==> src/rtl/wb_pkg.sv <==
// Shared definitions for the Wishbone classic initiator.
//   WB_ADDR_W / WB_DATA_W / WB_SEL_W : bus widths
//   wb_init_state_t                  : initiator FSM encoding
package wb_pkg;

    localparam int WB_ADDR_W = 32;
    localparam int WB_DATA_W = 32;
    localparam int WB_SEL_W  = 4;

    typedef enum logic [1:0] {
        IDLE = 2'd0,
        BUS  = 2'd1,
        RESP = 2'd2
    } wb_init_state_t;

endpackage

==> src/rtl/wb_init_timeout.sv <==
// Bus-cycle watchdog for wb_initiator (only instantiated when
// WB_INITIATOR_TIMEOUT_EN is defined).
//   i_clk, i_reset_n : clock, async active-low reset
//   i_clear          : request accepted; restart the count for the new cycle
//   i_active         : initiator is in BUS
//   i_ack            : Wishbone acknowledge
//   o_expire         : last allowed stb cycle passed without ack
module wb_init_timeout #(
    parameter int TIMEOUT_CYCLES = 16
) (
    input  logic i_clk,
    input  logic i_reset_n,
    input  logic i_clear,
    input  logic i_active,
    input  logic i_ack,
    output logic o_expire
);

    localparam logic [7:0] LAST_CNT = 8'(TIMEOUT_CYCLES - 1);

    logic [7:0] cnt_q;
    logic [7:0] cnt_d;

    always_comb begin
        cnt_d = cnt_q;
        if (i_clear) begin
            cnt_d = '0;
        end else if (i_active && !i_ack) begin
            cnt_d = cnt_q + 8'd1;
        end
    end

    always_ff @(posedge i_clk or negedge i_reset_n) begin
        if (!i_reset_n) begin
            cnt_q <= '0;
        end else begin
            cnt_q <= cnt_d;
        end
    end

    // An ack in the expiry cycle takes priority over the abort.
    assign o_expire = i_active && !i_ack && (cnt_q == LAST_CNT);

endmodule

==> src/rtl/wb_initiator.sv <==
// Single-outstanding Wishbone classic initiator for the CPU load/store/fetch
// port. One request at a time: accept -> bus cycle -> one-cycle response.
//
// Optional macro: WB_INITIATOR_TIMEOUT_EN -- abort a bus cycle that sees no
// ack for TIMEOUT_CYCLES stb cycles and respond with o_rsp_err = 1.
//
// Ports:
//   i_clk, i_reset_n           clock, async active-low reset
//   i_req_* / o_req_ready      core request (valid/ready)
//   o_rsp_valid/rdata/err      one-cycle response pulse, rdata held after
//   o_wb_* / i_wb_dat/ack      Wishbone classic initiator side
//
// state | meaning
// ------+-------------------------------------------------------------
// IDLE  | ready for a request (ready is registered, so low right after reset)
// BUS   | cyc/stb high, o_wb_* held, waiting for ack (or timeout)
// RESP  | o_rsp_valid pulse, ready low
module wb_initiator
    import wb_pkg::*;
#(
    parameter int TIMEOUT_CYCLES = 16,
    parameter int ADDR_ALIGN     = 1
) (
    input  logic                 i_clk,
    input  logic                 i_reset_n,
    input  logic                 i_req_valid,
    output logic                 o_req_ready,
    input  logic                 i_req_we,
    input  logic [WB_ADDR_W-1:0] i_req_addr,
    input  logic [WB_DATA_W-1:0] i_req_wdata,
    input  logic [WB_SEL_W-1:0]  i_req_sel,
    output logic                 o_rsp_valid,
    output logic [WB_DATA_W-1:0] o_rsp_rdata,
    output logic                 o_rsp_err,
    output logic [WB_ADDR_W-1:0] o_wb_adr,
    output logic [WB_DATA_W-1:0] o_wb_dat,
    output logic [WB_SEL_W-1:0]  o_wb_sel,
    output logic                 o_wb_we,
    output logic                 o_wb_cyc,
    output logic                 o_wb_stb,
    input  logic [WB_DATA_W-1:0] i_wb_dat,
    input  logic                 i_wb_ack
);

    if (TIMEOUT_CYCLES < 2 || TIMEOUT_CYCLES > 255) begin : g_bad_timeout
        $error("wb_initiator: TIMEOUT_CYCLES must be in 2..255");
    end

    wb_init_state_t state_q, state_d;

    logic                 ready_q, ready_d;
    logic                 cyc_q, cyc_d;
    logic [WB_ADDR_W-1:0] adr_q, adr_d;
    logic [WB_DATA_W-1:0] dat_q, dat_d;
    logic [WB_SEL_W-1:0]  sel_q, sel_d;
    logic                 we_q, we_d;
    logic                 rsp_valid_q, rsp_valid_d;
    logic                 rsp_err_q, rsp_err_d;
    logic [WB_DATA_W-1:0] rdata_q, rdata_d;

    logic accept;
    logic timeout_expire;

    assign accept = (state_q == IDLE) && ready_q && i_req_valid;

`ifdef WB_INITIATOR_TIMEOUT_EN
    wb_init_timeout #(
        .TIMEOUT_CYCLES(TIMEOUT_CYCLES)
    ) u_timeout (
        .i_clk    (i_clk),
        .i_reset_n(i_reset_n),
        .i_clear  (accept),
        .i_active (state_q == BUS),
        .i_ack    (i_wb_ack),
        .o_expire (timeout_expire)
    );
`else
    assign timeout_expire = 1'b0;
`endif

    // State register
    always_ff @(posedge i_clk or negedge i_reset_n) begin
        if (!i_reset_n) begin
            state_q <= IDLE;
        end else begin
            state_q <= state_d;
        end
    end

    // Next state
    always_comb begin
        state_d = state_q;
        unique case (state_q)
            IDLE:    if (accept) state_d = BUS;
            BUS:     if (i_wb_ack || timeout_expire) state_d = RESP;
            RESP:    state_d = IDLE;
            default: state_d = IDLE;
        endcase
    end

    // Output / datapath next values; every output is registered so the bus
    // sees glitch-free cyc/stb and reset clears them asynchronously.
    always_comb begin
        ready_d     = (state_d == IDLE);
        cyc_d       = cyc_q;
        adr_d       = adr_q;
        dat_d       = dat_q;
        sel_d       = sel_q;
        we_d        = we_q;
        rsp_valid_d = 1'b0;
        rsp_err_d   = 1'b0;
        rdata_d     = rdata_q;
        case (state_q)
            IDLE: begin
                if (accept) begin
                    adr_d = (ADDR_ALIGN != 0) ? {i_req_addr[WB_ADDR_W-1:2], 2'b00}
                                              : i_req_addr;
                    dat_d = i_req_wdata;
                    sel_d = i_req_sel;
                    we_d  = i_req_we;
                    cyc_d = 1'b1;
                end
            end
            BUS: begin
                if (i_wb_ack) begin
                    cyc_d       = 1'b0;
                    rsp_valid_d = 1'b1;
                    if (!we_q) rdata_d = i_wb_dat;
                end else if (timeout_expire) begin
                    cyc_d       = 1'b0;
                    rsp_valid_d = 1'b1;
                    rsp_err_d   = 1'b1;
                end
            end
            default: ;
        endcase
    end

    always_ff @(posedge i_clk or negedge i_reset_n) begin
        if (!i_reset_n) begin
            ready_q     <= 1'b0;
            cyc_q       <= 1'b0;
            adr_q       <= '0;
            dat_q       <= '0;
            sel_q       <= '0;
            we_q        <= 1'b0;
            rsp_valid_q <= 1'b0;
            rsp_err_q   <= 1'b0;
            rdata_q     <= '0;
        end else begin
            ready_q     <= ready_d;
            cyc_q       <= cyc_d;
            adr_q       <= adr_d;
            dat_q       <= dat_d;
            sel_q       <= sel_d;
            we_q        <= we_d;
            rsp_valid_q <= rsp_valid_d;
            rsp_err_q   <= rsp_err_d;
            rdata_q     <= rdata_d;
        end
    end

    assign o_req_ready = ready_q;
    assign o_rsp_valid = rsp_valid_q;
    assign o_rsp_rdata = rdata_q;
    assign o_rsp_err   = rsp_err_q;
    assign o_wb_adr    = adr_q;
    assign o_wb_dat    = dat_q;
    assign o_wb_sel    = sel_q;
    assign o_wb_we     = we_q;
    // cyc and stb share one flop so they can never diverge.
    assign o_wb_cyc    = cyc_q;
    assign o_wb_stb    = cyc_q;

endmodule

==> config.mk <==
export PLATFORM = asap7
export DESIGN_NAME = wb_initiator
export DESIGN_NICKNAME = d
export VERILOG_FILES = /design/src/rtl/wb_pkg.sv /design/src/rtl/wb_init_timeout.sv /design/src/rtl/wb_initiator.sv
export SDC_FILE = /design/constraint.sdc
export NUM_CORES = 1
export LEC_CHECK = 0
export BUFFER_PORTS_ARGS = -buffer_cell BUFx2_ASAP7_75t_R
export CELL_PAD_IN_SITES_DETAIL_PLACEMENT = 1
export CELL_PAD_IN_SITES_GLOBAL_PLACEMENT = 1
export CORE_MARGIN = 1
export CORE_UTILIZATION = 42
export CORNER = BC
export CTS_CLUSTER_SIZE = 14
export DETAILED_ROUTE_END_ITERATION = 6
export PLACE_DENSITY_LB_ADDON = 0.1
export SYNTH_ARGS = -nofsm -noshare
export SYNTH_HDL_FRONTEND = slang
export SYNTH_SLANG_ARGS = --single-unit
export TNS_END_PERCENT = 30
==> constraint.sdc <==
# times in ps, capacitances in fF
create_clock -name i_clk -period 295 [get_ports i_clk]
set_clock_uncertainty 20 [all_clocks]
set_input_delay 14.75 -clock i_clk [delete_from_list [all_inputs] [get_ports i_clk]]
set_output_delay 14.75 -clock i_clk [all_outputs]
set_load 2 [all_outputs]
# Word level (Yosys, flattened, before mapping)
# Index checks and enable logic that the tools add are counted.
# totals
ff_bits,104
# op_classes
n_eq_ne,3
muxes,8
bitwise_logic,1
reduce_logical,8
# op_table
op,count
3-bit AND reduction,2
2-bit logical NOT,2
1-bit two-way mux,4
2-bit two-way mux,2
"2-bit inequality test, second input constant",2
2-bit one-hot mux with 2 select lines,1
"2-bit by 1-bit == test with 1-bit output, second input constant",1
1-bit logical AND,2
1-bit one-hot mux with 2 select lines,1
2-bit AND reduction,1
2-bit nonzero test,1
1-bit NOT,1

# Depth between registers and ports, before layout
# Gate-level depths: netlist of run 1.
# logic_depth
depth_word,6
ltp_mapped,6

# Worst setup path after synthesis of run 1
# OpenSTA, ideal clock, no wires.
# synth_path
path_type,flip-flop to flip-flop
start,register state_q[0]
end,register adr_q[10] (netlist: o_wb_adr[10])
setup_time_ps,5.2
arrival_time_ps,157.1
t_required_ps,269.8
slack_ps,112.7
stages_incl_launch_ff,6
n_path_buf,2
path_cell_list,DFFASRHQNx1 -> INVx2 -> OR4x1 -> BUFx6f -> BUFx12f -> AO21x2
# synth_via
elab_chain_cells,4
# synth_lines
element,line,rtl
start: declaration,wb_initiator.sv:49,"wb_init_state_t state_q, state_d;"
start signal: assignment,wb_initiator.sv:86,state_q <= state_d;
2-bit logical NOT (*),"wb_initiator.sv:64, wb_initiator.sv:113",
1-bit logical AND (2 in series),wb_initiator.sv:64,assign accept = (state_q == IDLE) && ready_q && i_req_valid;
2-bit AND reduction (no source line) (*),--,
end signal: assignment,wb_initiator.sv:153,adr_q <= adr_d;
end: declaration,wb_initiator.sv:53,"logic [WB_ADDR_W-1:0] adr_q, adr_d;"
# Every way passes the cells marked *; elsewhere a longest branch is shown, timed or not.
# A chain may end at the register's enable or synchronous reset.

==> results of run 1 <==
-- report_power, final --
part / switching (mW) / total (mW) / internal (mW)
Combinational: 0.857 / 1.60 / 0.743
Sequential: 0.116 / 0.982 / 0.866
Clock: 0.190 / 0.325 / 0.135
-- metrics by stage --
step / cell area (sq um) / hold WS (ps)
finish: 115 / 1.54
global route: 115 / 0.446
CTS: 103 / -30.5
detailed placement: 88.8 / 19.1
global placement: 88.8 / 18.9
floorplan: 74.2 / -22.2
-- sequential cells by signal, summed over array words and instances, names as in the netlist --
register and flops:
o_wb_dat 32, o_wb_cyc 1, o_wb_we 1, o_rsp_valid 1, o_rsp_rdata 32, o_wb_sel 4
o_req_ready 1, state_q 1, o_wb_adr 30
-- cell type report --
class / instances / area [sq um]
flip-flops and latches: 103 / 39.0
well taps: 94 / 2.74
tie cells: 106 / 4.64
clock inverters: 4 / 0.321
multi-input cells: 208 / 21.2
fillers: 1452 / 47.9
clock buffers: 12 / 1.50
repair buffers: 546 / 40.3
inverters: 108 / 4.77
-- cell families after synthesis --
logic type,Yosys count,share of synthesized area [%]
buffers and inverters,160,13.3
and+or+nand+nor,105,16.7
AOI/OAI and AO/OA,103,13.8
DFF,103,56.1
other,2,0.126
-- worst max-delay path, cell delays in order (launching register included) --
cell,delay [ps]
DFFASRHQNx1,86
AND2x2,57
AND4x1,29
BUFx2,15
AO21x1,11
BUFx2,14
-- layer usage --
metal  GRT usage (%)  vias up
M1                 -     2746
M2              25.9     4423
M3              27.1      875
M4              3.44      166
M5              4.73        0
M6                 0        0
M7                 0        -
-- layout by cell type, fill, tap and decap left out, types with 2 or more instances in the layout --
master / count
BUFx2: 533
INVx1: 106
DFFASRHQNx1: 103
TIEHIx1: 103
AO21x1: 67
AND5x1: 67
AND4x1: 32
AO21x2: 30
BUFx4: 9
BUFx3: 8
BUFx6f: 5
INVx3: 3
AOI21x1: 3
TIELOx1: 3
AND2x2: 2
OR4x1: 2
INVx4: 2
BUFx8: 2
-- worst max path at each step --
stage	startpoint	to	slack, ps
6_report	o_rsp_valid$_DFF_PN0_	o_rsp_rdata[18]$_DFFE_PN0P_	38
5_1_grt	o_rsp_valid$_DFF_PN0_	o_rsp_rdata[11]$_DFFE_PN0P_	37
4_1_cts	o_rsp_valid$_DFF_PN0_	o_rsp_rdata[5]$_DFFE_PN0P_	55
3_5_place_dp	state_q[0]$_DFF_PN0_	o_rsp_rdata[8]$_DFFE_PN0P_	80
3_3_place_gp	state_q[0]$_DFF_PN0_	o_rsp_rdata[8]$_DFFE_PN0P_	83
2_1_floorplan	state_q[0]$_DFF_PN0_	o_wb_adr[10]$_DFFE_PN0P_	113
==> metrics.yaml, run 1 <==
initial_core_util_pct: 42.9
fin_cells: 1181
avgSynthCellArea_sq_um: 0.147
area.growth.synth_to_final_pct: 64.5
num_rows: 47
synthFlopType: "DFFASRHQNx1"
r2r-start: "o_rsp_valid$_DFF_PN0_"
yosysTopAreaCell: "DFFASRHQNx1"
crit_path_end_kind: "flop"
hold_viol: 0
diodes: 0
synth-async-reset-ratio_pct: 100
setup_viol: 0
synth_top_area_share_pct: 56.1
grt_max_degree: 65
gp_congestion: 0.567
wl_m3_mm: 1.67
fin_ws_ps: 38.5
numClockSinks: 103
die_h_microns: 14.9
syn_area_sq_um: 69.6
synthMostInstantiatedCell: "INVx1"
holdPathStages: 6
m2_length_microns: 874
die_w_microns: 14.9
ys_ff_latch: 103
viasPerCell: 6.95
required_ps: 313
max_cap_violations: 0
finalPower_mw: 2.91
post_cts.repair.setup_buffers: 0
drv_slew: 0
grt_pass1_vias: 6668
peakVddDrop_mv: 5.95
drtIter0Drc: 271
synth_common_cells: "INVx1 (106), DFFASRHQNx1 (103), AND5x1 (67), AO21x1 (67), BUFx2 (47)"
dp_cells: 837
die-area_sq_um: 221
cp_max_fo: 34
cts_buffer_depth: 2
wl_m4_microns: 362
topRoutingLayerUsed: "M5"
rrSetupSlack_ps: 38
avgRoutedWirePerCell_microns: 2.59
leakage_nw: 53.8
min_from: "i_wb_dat[10]"
insertion_delay_ps: 51
cts_resized: 0
io_buffers: 205
pin_count: 211
power_density_mw_per_mm2: 25400
cp.arrival_ps: 275
holdPathEnd: "o_rsp_rdata[10]$_DFFE_PN0P_"
crit_type: "flop to flop"
min_period_ps: 257
routed_wl_mm: 3.06
yosysSeqAreaShare_pct: 56.1
worstMarginPinSlew_ps: 151
ys_warn_count: 1
cp-start-kind: "flop"
cts_hold_buf: 173
drc_errors: 0
rsz0062_at_grt: "no"
drive_gt1_share_pct: 55.0
overflow: 0
core_sq_um: 162
cts_tree: "built"
via_count: 8210
synth.area.top_cells: "DFFASRHQNx1 (56%), AND5x1 (11%), AO21x1 (8.4%), INVx1 (6.7%), BUFx2 (4.9%)"
relSlewSlack_pct: 52.9
hpwl_mm: 1.35
timing.fmax_mhz: 3900
final_core_util_pct: 70.5
grt_pass1_wl_mm: 3.56
fin_crit_sh_pct: 87.0
clk_pin_slew_ps: 24
final_nets: 1187
syn_inst: 473
status: "completed"
synthDistinctLibCells: 21
firstDrtPassIters: 4
r2r-end: "o_rsp_rdata[18]$_DFFE_PN0P_"
cts_inserted_buffers: 9
htreeDepth: 3
drtAntennaViolNets: 0
grt_util_all_layers_pct: 12.6
min-delay-path-class: "primary input to flop"
finalSetupTns_ps: 0
clockRootBuffer: "BUFx4"
place_ws_ps: 79.9
r2r_cells: 5
(Power assumes the default switching activity.)
==> inputs of run 2 (changes only) <==
- CELL_PAD_IN_SITES_DETAIL_PLACEMENT: 1 -> not set
- CELL_PAD_IN_SITES_GLOBAL_PLACEMENT: 1 -> not set
- CORE_UTILIZATION: 42 -> 47
- PLACE_DENSITY: not set -> 0.77
- PLACE_DENSITY_LB_ADDON: 0.1 -> not set
- clock period: 295 -> 280 ps (I/O delays scaled with it)
==> metrics.yaml, run 2 (synthesized netlist as in run 1, its figures left out) <==
finalPower_mw: 3.00  # +3.1%
htreeDepth: 3  # unchanged
gp_congestion: 0.576  # +1.7%
pin_count: 211  # unchanged
hold_ws_ps: 2.35  # +0.807 ps
routed_wl_mm: 2.38  # -22%
cp.arrival_ps: 262  # -13 ps
insertion_delay_ps: 49  # -2 ps
relSlewSlack_pct: 58.6  # +5.7 points
clk_pin_slew_ps: 21  # -3 ps
n_fill_cell: 596  # -59%
final_area_sq_um: 114  # -0.14%
io_buffers: 205  # unchanged
min_from: "i_wb_dat[12]"
r2r-end: "o_rsp_rdata[8]$_DFFE_PN0P_"
die_h_microns: 14.2  # -4.7%
layout_common_cells: "BUFx2 (539), INVx1 (106), DFFASRHQNx1 (103), TIEHIx1 (103)"
viasPerCell: 6.58  # -5.4%
final_core_util_pct: 79.6  # +9.1 points
grt_util_all_layers_pct: 12.5  # -0.024 points
drc_errors: 0  # unchanged
die_w_microns: 14.2  # -4.7%
fin_crit_sh_pct: 87.2  # +0.20 points
leakage_nw: 53.7  # -0.19%
required_ps: 298  # -15 ps
cts_tree: "built"
drive_gt1_share_pct: 55.1  # +0.12 points
rsz0062_at_grt: "no"
min_period_ps: 244  # -12.5 ps
power_density_mw_per_mm2: 26200  # +3.2%
grt_pass1_vias: 6528  # -2.1%
holdPathStages: 6  # unchanged
overflow: 0  # unchanged
rrSetupSlack_ps: 36  # -3 ps
crit_path_end_kind: "flop"
drtAntennaViolNets: 0  # unchanged
worstMarginPinSlew_ps: 133  # -18.2 ps
peakVddDrop_mv: 6.94  # +17%
r2r_cells: 6  # +1
hold_viol: 0  # unchanged
cts_buffer_depth: 2  # unchanged
hpwl_mm: 1.20  # -11%
avgRoutedWirePerCell_microns: 2.02  # -22%
area.growth.synth_to_final_pct: 64.2
setup_viol: 0  # unchanged
die-area_sq_um: 201  # -9.2%
via_count: 7750  # -5.6%
cts_inserted_buffers: 9  # unchanged
timing.fmax_mhz: 4100  # +5.1%
cp_max_fo: 34  # unchanged
finalSetupTns_ps: 0  # unchanged
placed_area_sq_um: 88.4  # -0.49%
r2r-start: "o_rsp_valid$_DFF_PN0_"
final_nets: 1191  # +0.34%
num_rows: 44  # -6.4%
firstDrtPassIters: 4  # unchanged
core_sq_um: 144  # -12%
grt_max_degree: 70  # +7.7%
drtIter0Drc: 218  # -20%
drv_slew: 0  # unchanged
initial_core_util_pct: 48.5  # +5.6 points
clockRootBuffer: "BUFx4"
crit_type: "flop to flop"
grt_pass1_wl_mm: 3.17  # -11%
layout_commonest_cell: "BUFx2"
diodes: 0  # unchanged
holdPathEnd: "o_rsp_rdata[12]$_DFFE_PN0P_"
status: "completed"
numClockSinks: 103  # unchanged
cp-start-kind: "flop"
min-delay-path-class: "primary input to flop"
max_cap_violations: 0  # unchanged
[run 2: how the worst max path moves through the flow]
stage,from,to,slack (ps),depth (start not counted)
final,o_rsp_valid$_DFF_PN0_,o_rsp_rdata[8]$_DFFE_PN0P_,36,6
after global routing,o_rsp_valid$_DFF_PN0_,o_rsp_rdata[8]$_DFFE_PN0P_,26,6
after CTS,o_rsp_valid$_DFF_PN0_,o_rsp_rdata[10]$_DFFE_PN0P_,42,6
after detailed placement,o_rsp_valid$_DFF_PN0_,o_rsp_rdata[10]$_DFFE_PN0P_,68,4
after global placement,o_rsp_valid$_DFF_PN0_,o_rsp_rdata[6]$_DFFE_PN0P_,71,4
after floorplan,state_q[0]$_DFF_PN0_,o_wb_adr[10]$_DFFE_PN0P_,98,5
[run 2: repair_timing]
| action | 4_1_cts | 5_1_grt |
|---|---|---|
| endpoints found under the setup margin | 0 | 0 |
| hold buffers | 172 | 161 |
| hold endpoints to repair | 203 | 80 |
| setup buffers | 0 | 0 |
| gates resized for setup | 0 | 0 |
[run 2: area by class of cell]
cell class	count	area, sq um	area share [%]
tie cells	106	4.64	4.05
multi-input cells	208	21.2	18.6
well taps	88	2.57	2.24
repair buffers	550	40.4	35.3
flip-flops and latches	103	39.0	34.1
clock inverters	2	0.160	0.140
clock buffers	13	1.57	1.38
inverters	108	4.77	4.17
[run 2: worst max-delay path, cell delays in order, from the launching register on]
cell	delay, ps
DFFASRHQNx1	53
BUFx3	30
AND2x2	53
AND4x1	29
BUFx2	15
AO21x1	12
BUFx2	14
[run 2: power breakdown]
part           internal [mW]  switching, mW
sequential             0.913         0.0945
combinational          0.791          0.876
clock                  0.142          0.178
[run 2: stage by stage]
| stage | setup slack [ps] | cells |
|---|---|---|
| global placement | 71.1 | 830 |
| detailed placement | 68.4 | 830 |
| finish | 36.0 | 1178 |
| CTS | 42.4 | 1017 |
| global route | 25.6 | 1178 |
| floorplan | 97.7 | 577 |
[run 2: routing by layer]
metal  wire [microns]  track usage [%]  up-vias
M4                314             3.87      166
M1                  -                -     2753
M7                  0                0        -
M2                643             25.0     4001
M5                148             5.80        0
M3               1270             26.7      830
M6                  0                0        0
==> inputs of run 3 (changes only) <==
- MAX_ROUTING_LAYER: not set -> M5
==> metrics.yaml, run 3 (synthesized netlist as in run 1, its figures left out) <==
routed_wl_mm: 2.37  # -0.17%
hold_ws_ps: 1.04  # -1.30 ps
layout_common_cells: "BUFx2 (531), INVx1 (106), DFFASRHQNx1 (103), TIEHIx1 (103)"
cts_buffer_depth: 2  # unchanged
place_ws_ps: 67.9  # -0.535 ps
io_buffers: 205  # unchanged
leakage_nw: 53.4  # -0.65%
crit_path_max_incr_delay_ps: 54  # about the same
drc_errors: 0  # unchanged
initial_core_util_pct: 48.5  # unchanged
max_cap_violations: 0  # unchanged
layout_commonest_cell: "BUFx2"
cp.arrival_ps: 268  # +6 ps
firstDrtPassIters: 5  # +1
die-area_sq_um: 201  # unchanged
cp_common_cell: "BUFx2"
cp-start-kind: "flop"
slowest_stage: "AND2x2"
cp_max_fo: 34  # unchanged
status: "completed"
timing.fmax_mhz: 3970  # -3.2%
insertion_delay_ps: 48  # about the same
numClockSinks: 103  # unchanged
placed_area_sq_um: 88.4  # about the same
setup_viol: 0  # unchanged
wl_m3_mm: 1.26  # -1.1%
worstMarginPinSlew_ps: 134  # +1.16 ps
hpwl_mm: 1.20  # -0.25%
post_cts.repair.setup_buffers: 0  # unchanged
n_fill_cell: 577  # -3.2%
diodes: 0  # unchanged
num_rows: 44  # unchanged
drive_gt1_share_pct: 54.9  # -0.25 points
grt_max_degree: 70  # unchanged
drv_slew: 0  # unchanged
grt_pass1_wl_mm: 3.18  # about the same
cts_tree: "built"
required_ps: 296  # -2 ps
pin_count: 211  # unchanged
drtIter0Drc: 170  # -22%
crit_path_end_kind: "flop"
viasPerCell: 6.50  # -1.2%
grt_pass1_vias: 6468  # -0.92%
avgRoutedWirePerCell_microns: 2.03  # +0.34%
wl_m4_microns: 309  # -1.6%
finalSetupTns_ps: 0  # unchanged
power_density_mw_per_mm2: 26000  # -0.52%
gp_congestion: 0.639  # +11%
dp_cells: 831  # +0.12%
fin_crit_sh_pct: 90.0  # +2.9 points
overflow: 0  # unchanged
clockRootBuffer: "BUFx4"
min-delay-path-class: "primary input to asynchronous set/reset pin"
via_count: 7620  # -1.7%
final_area_sq_um: 114  # -0.47%
crit_type: "flop to flop"
relSlewSlack_pct: 58.2  # -0.36 points
rsz0062_at_grt: "no"
die_h_microns: 14.2  # unchanged
cts_inserted_buffers: 9  # unchanged
area.growth.synth_to_final_pct: 63.4
clk_pin_slew_ps: 21  # about the same
finalPower_mw: 2.97  # -0.99%
hold_viol: 0  # unchanged
drtAntennaViolNets: 0  # unchanged
peakVddDrop_mv: 7.30  # +5.2%
fin_ws_ps: 27.9  # -8.08 ps
cts_resized: 0  # unchanged
crit_chain: "BUFx3, AND2x2, AND4x1, BUFx2, AO21x1, BUFx2"
final_nets: 1185  # -0.50%
min_period_ps: 252  # +8.08 ps
die_w_microns: 14.2  # unchanged
htreeDepth: 3  # unchanged
grt_util_all_layers_pct: 16.4  # +3.9 points
core_sq_um: 144  # unchanged
fin_cells: 1172  # -0.51%
final_core_util_pct: 79.2  # -0.38 points
m2_length_microns: 646  # +0.47%
## run 3: cell count changes in the layout (fill, tap and decap cells not counted), sizes merged
cell / before / now
INV: 110 / 112
BUF: 563 / 555
## run 3: final cells by class
cell class                 instances  area [sq um]  share of cell area (%)
clock inverter                     4         0.350                   0.307
tie                              106          4.64                    4.07
tap                               88          2.57                    2.25
clock buffer                      11          1.33                    1.17
sequential                       103          39.0                    34.3
inverter                         108          4.77                    4.19
multi-input combinational        208          21.2                    18.7
timing repair buffer             544          39.9                    35.1
## run 3: layer usage
layer	vias to the layer above	GRT usage (%)	part of all wire, %
M1	2741	-	-
M2	3903	25.4	27
M3	804	27.0	53
M4	172	3.89	13
M5	0	5.15	6.7
M6	0	-	0
M7	-	-	0
## run 3: critical path: cells and delay by family (launching register included)
| family | cells | cell delay (ps) |
|---|---|---|
| AO/OA/AOI/OAI | 1 | 12 |
| buffers and inverters | 3 | 60 |
| flip-flops | 1 | 53 |
| AND/OR/NAND/NOR | 2 | 85 |
## run 3: what timing repair did
item                                    4_1_cts  5_1_grt
endpoints found under the hold margin       126       52
endpoints found under the setup margin        0        0
hold buffers                                172      154
## run 3: path summary, 6_finish.rpt
check	from	end	slack, ps	depth (start not counted)
worst max-delay path	o_rsp_valid$_DFF_PN0_	o_rsp_rdata[5]$_DFFE_PN0P_	28	6
worst min-delay path	i_reset_n	o_wb_adr[17]$_DFFE_PN0P_	1	5
worst max register to register	o_rsp_valid$_DFF_PN0_	o_rsp_rdata[5]$_DFFE_PN0P_	28	6
worst min register to register	o_rsp_rdata[0]$_DFFE_PN0P_	o_rsp_rdata[0]$_DFFE_PN0P_	24	1
max in group asynchronous	i_reset_n	o_wb_dat[4]$_DFFE_PN0P_	203	5
min in group i_clk	i_wb_dat[30]	o_rsp_rdata[30]$_DFFE_PN0P_	2	6
## run 3: power by group
| group | leakage, nW | switching, mW | internal [mW] |
|---|---|---|---|
| clock | 1.33 | 0.185 | 0.126 |
| combinational | 40.3 | 0.874 | 0.773 |
| sequential | 11.7 | 0.0943 | 0.913 |
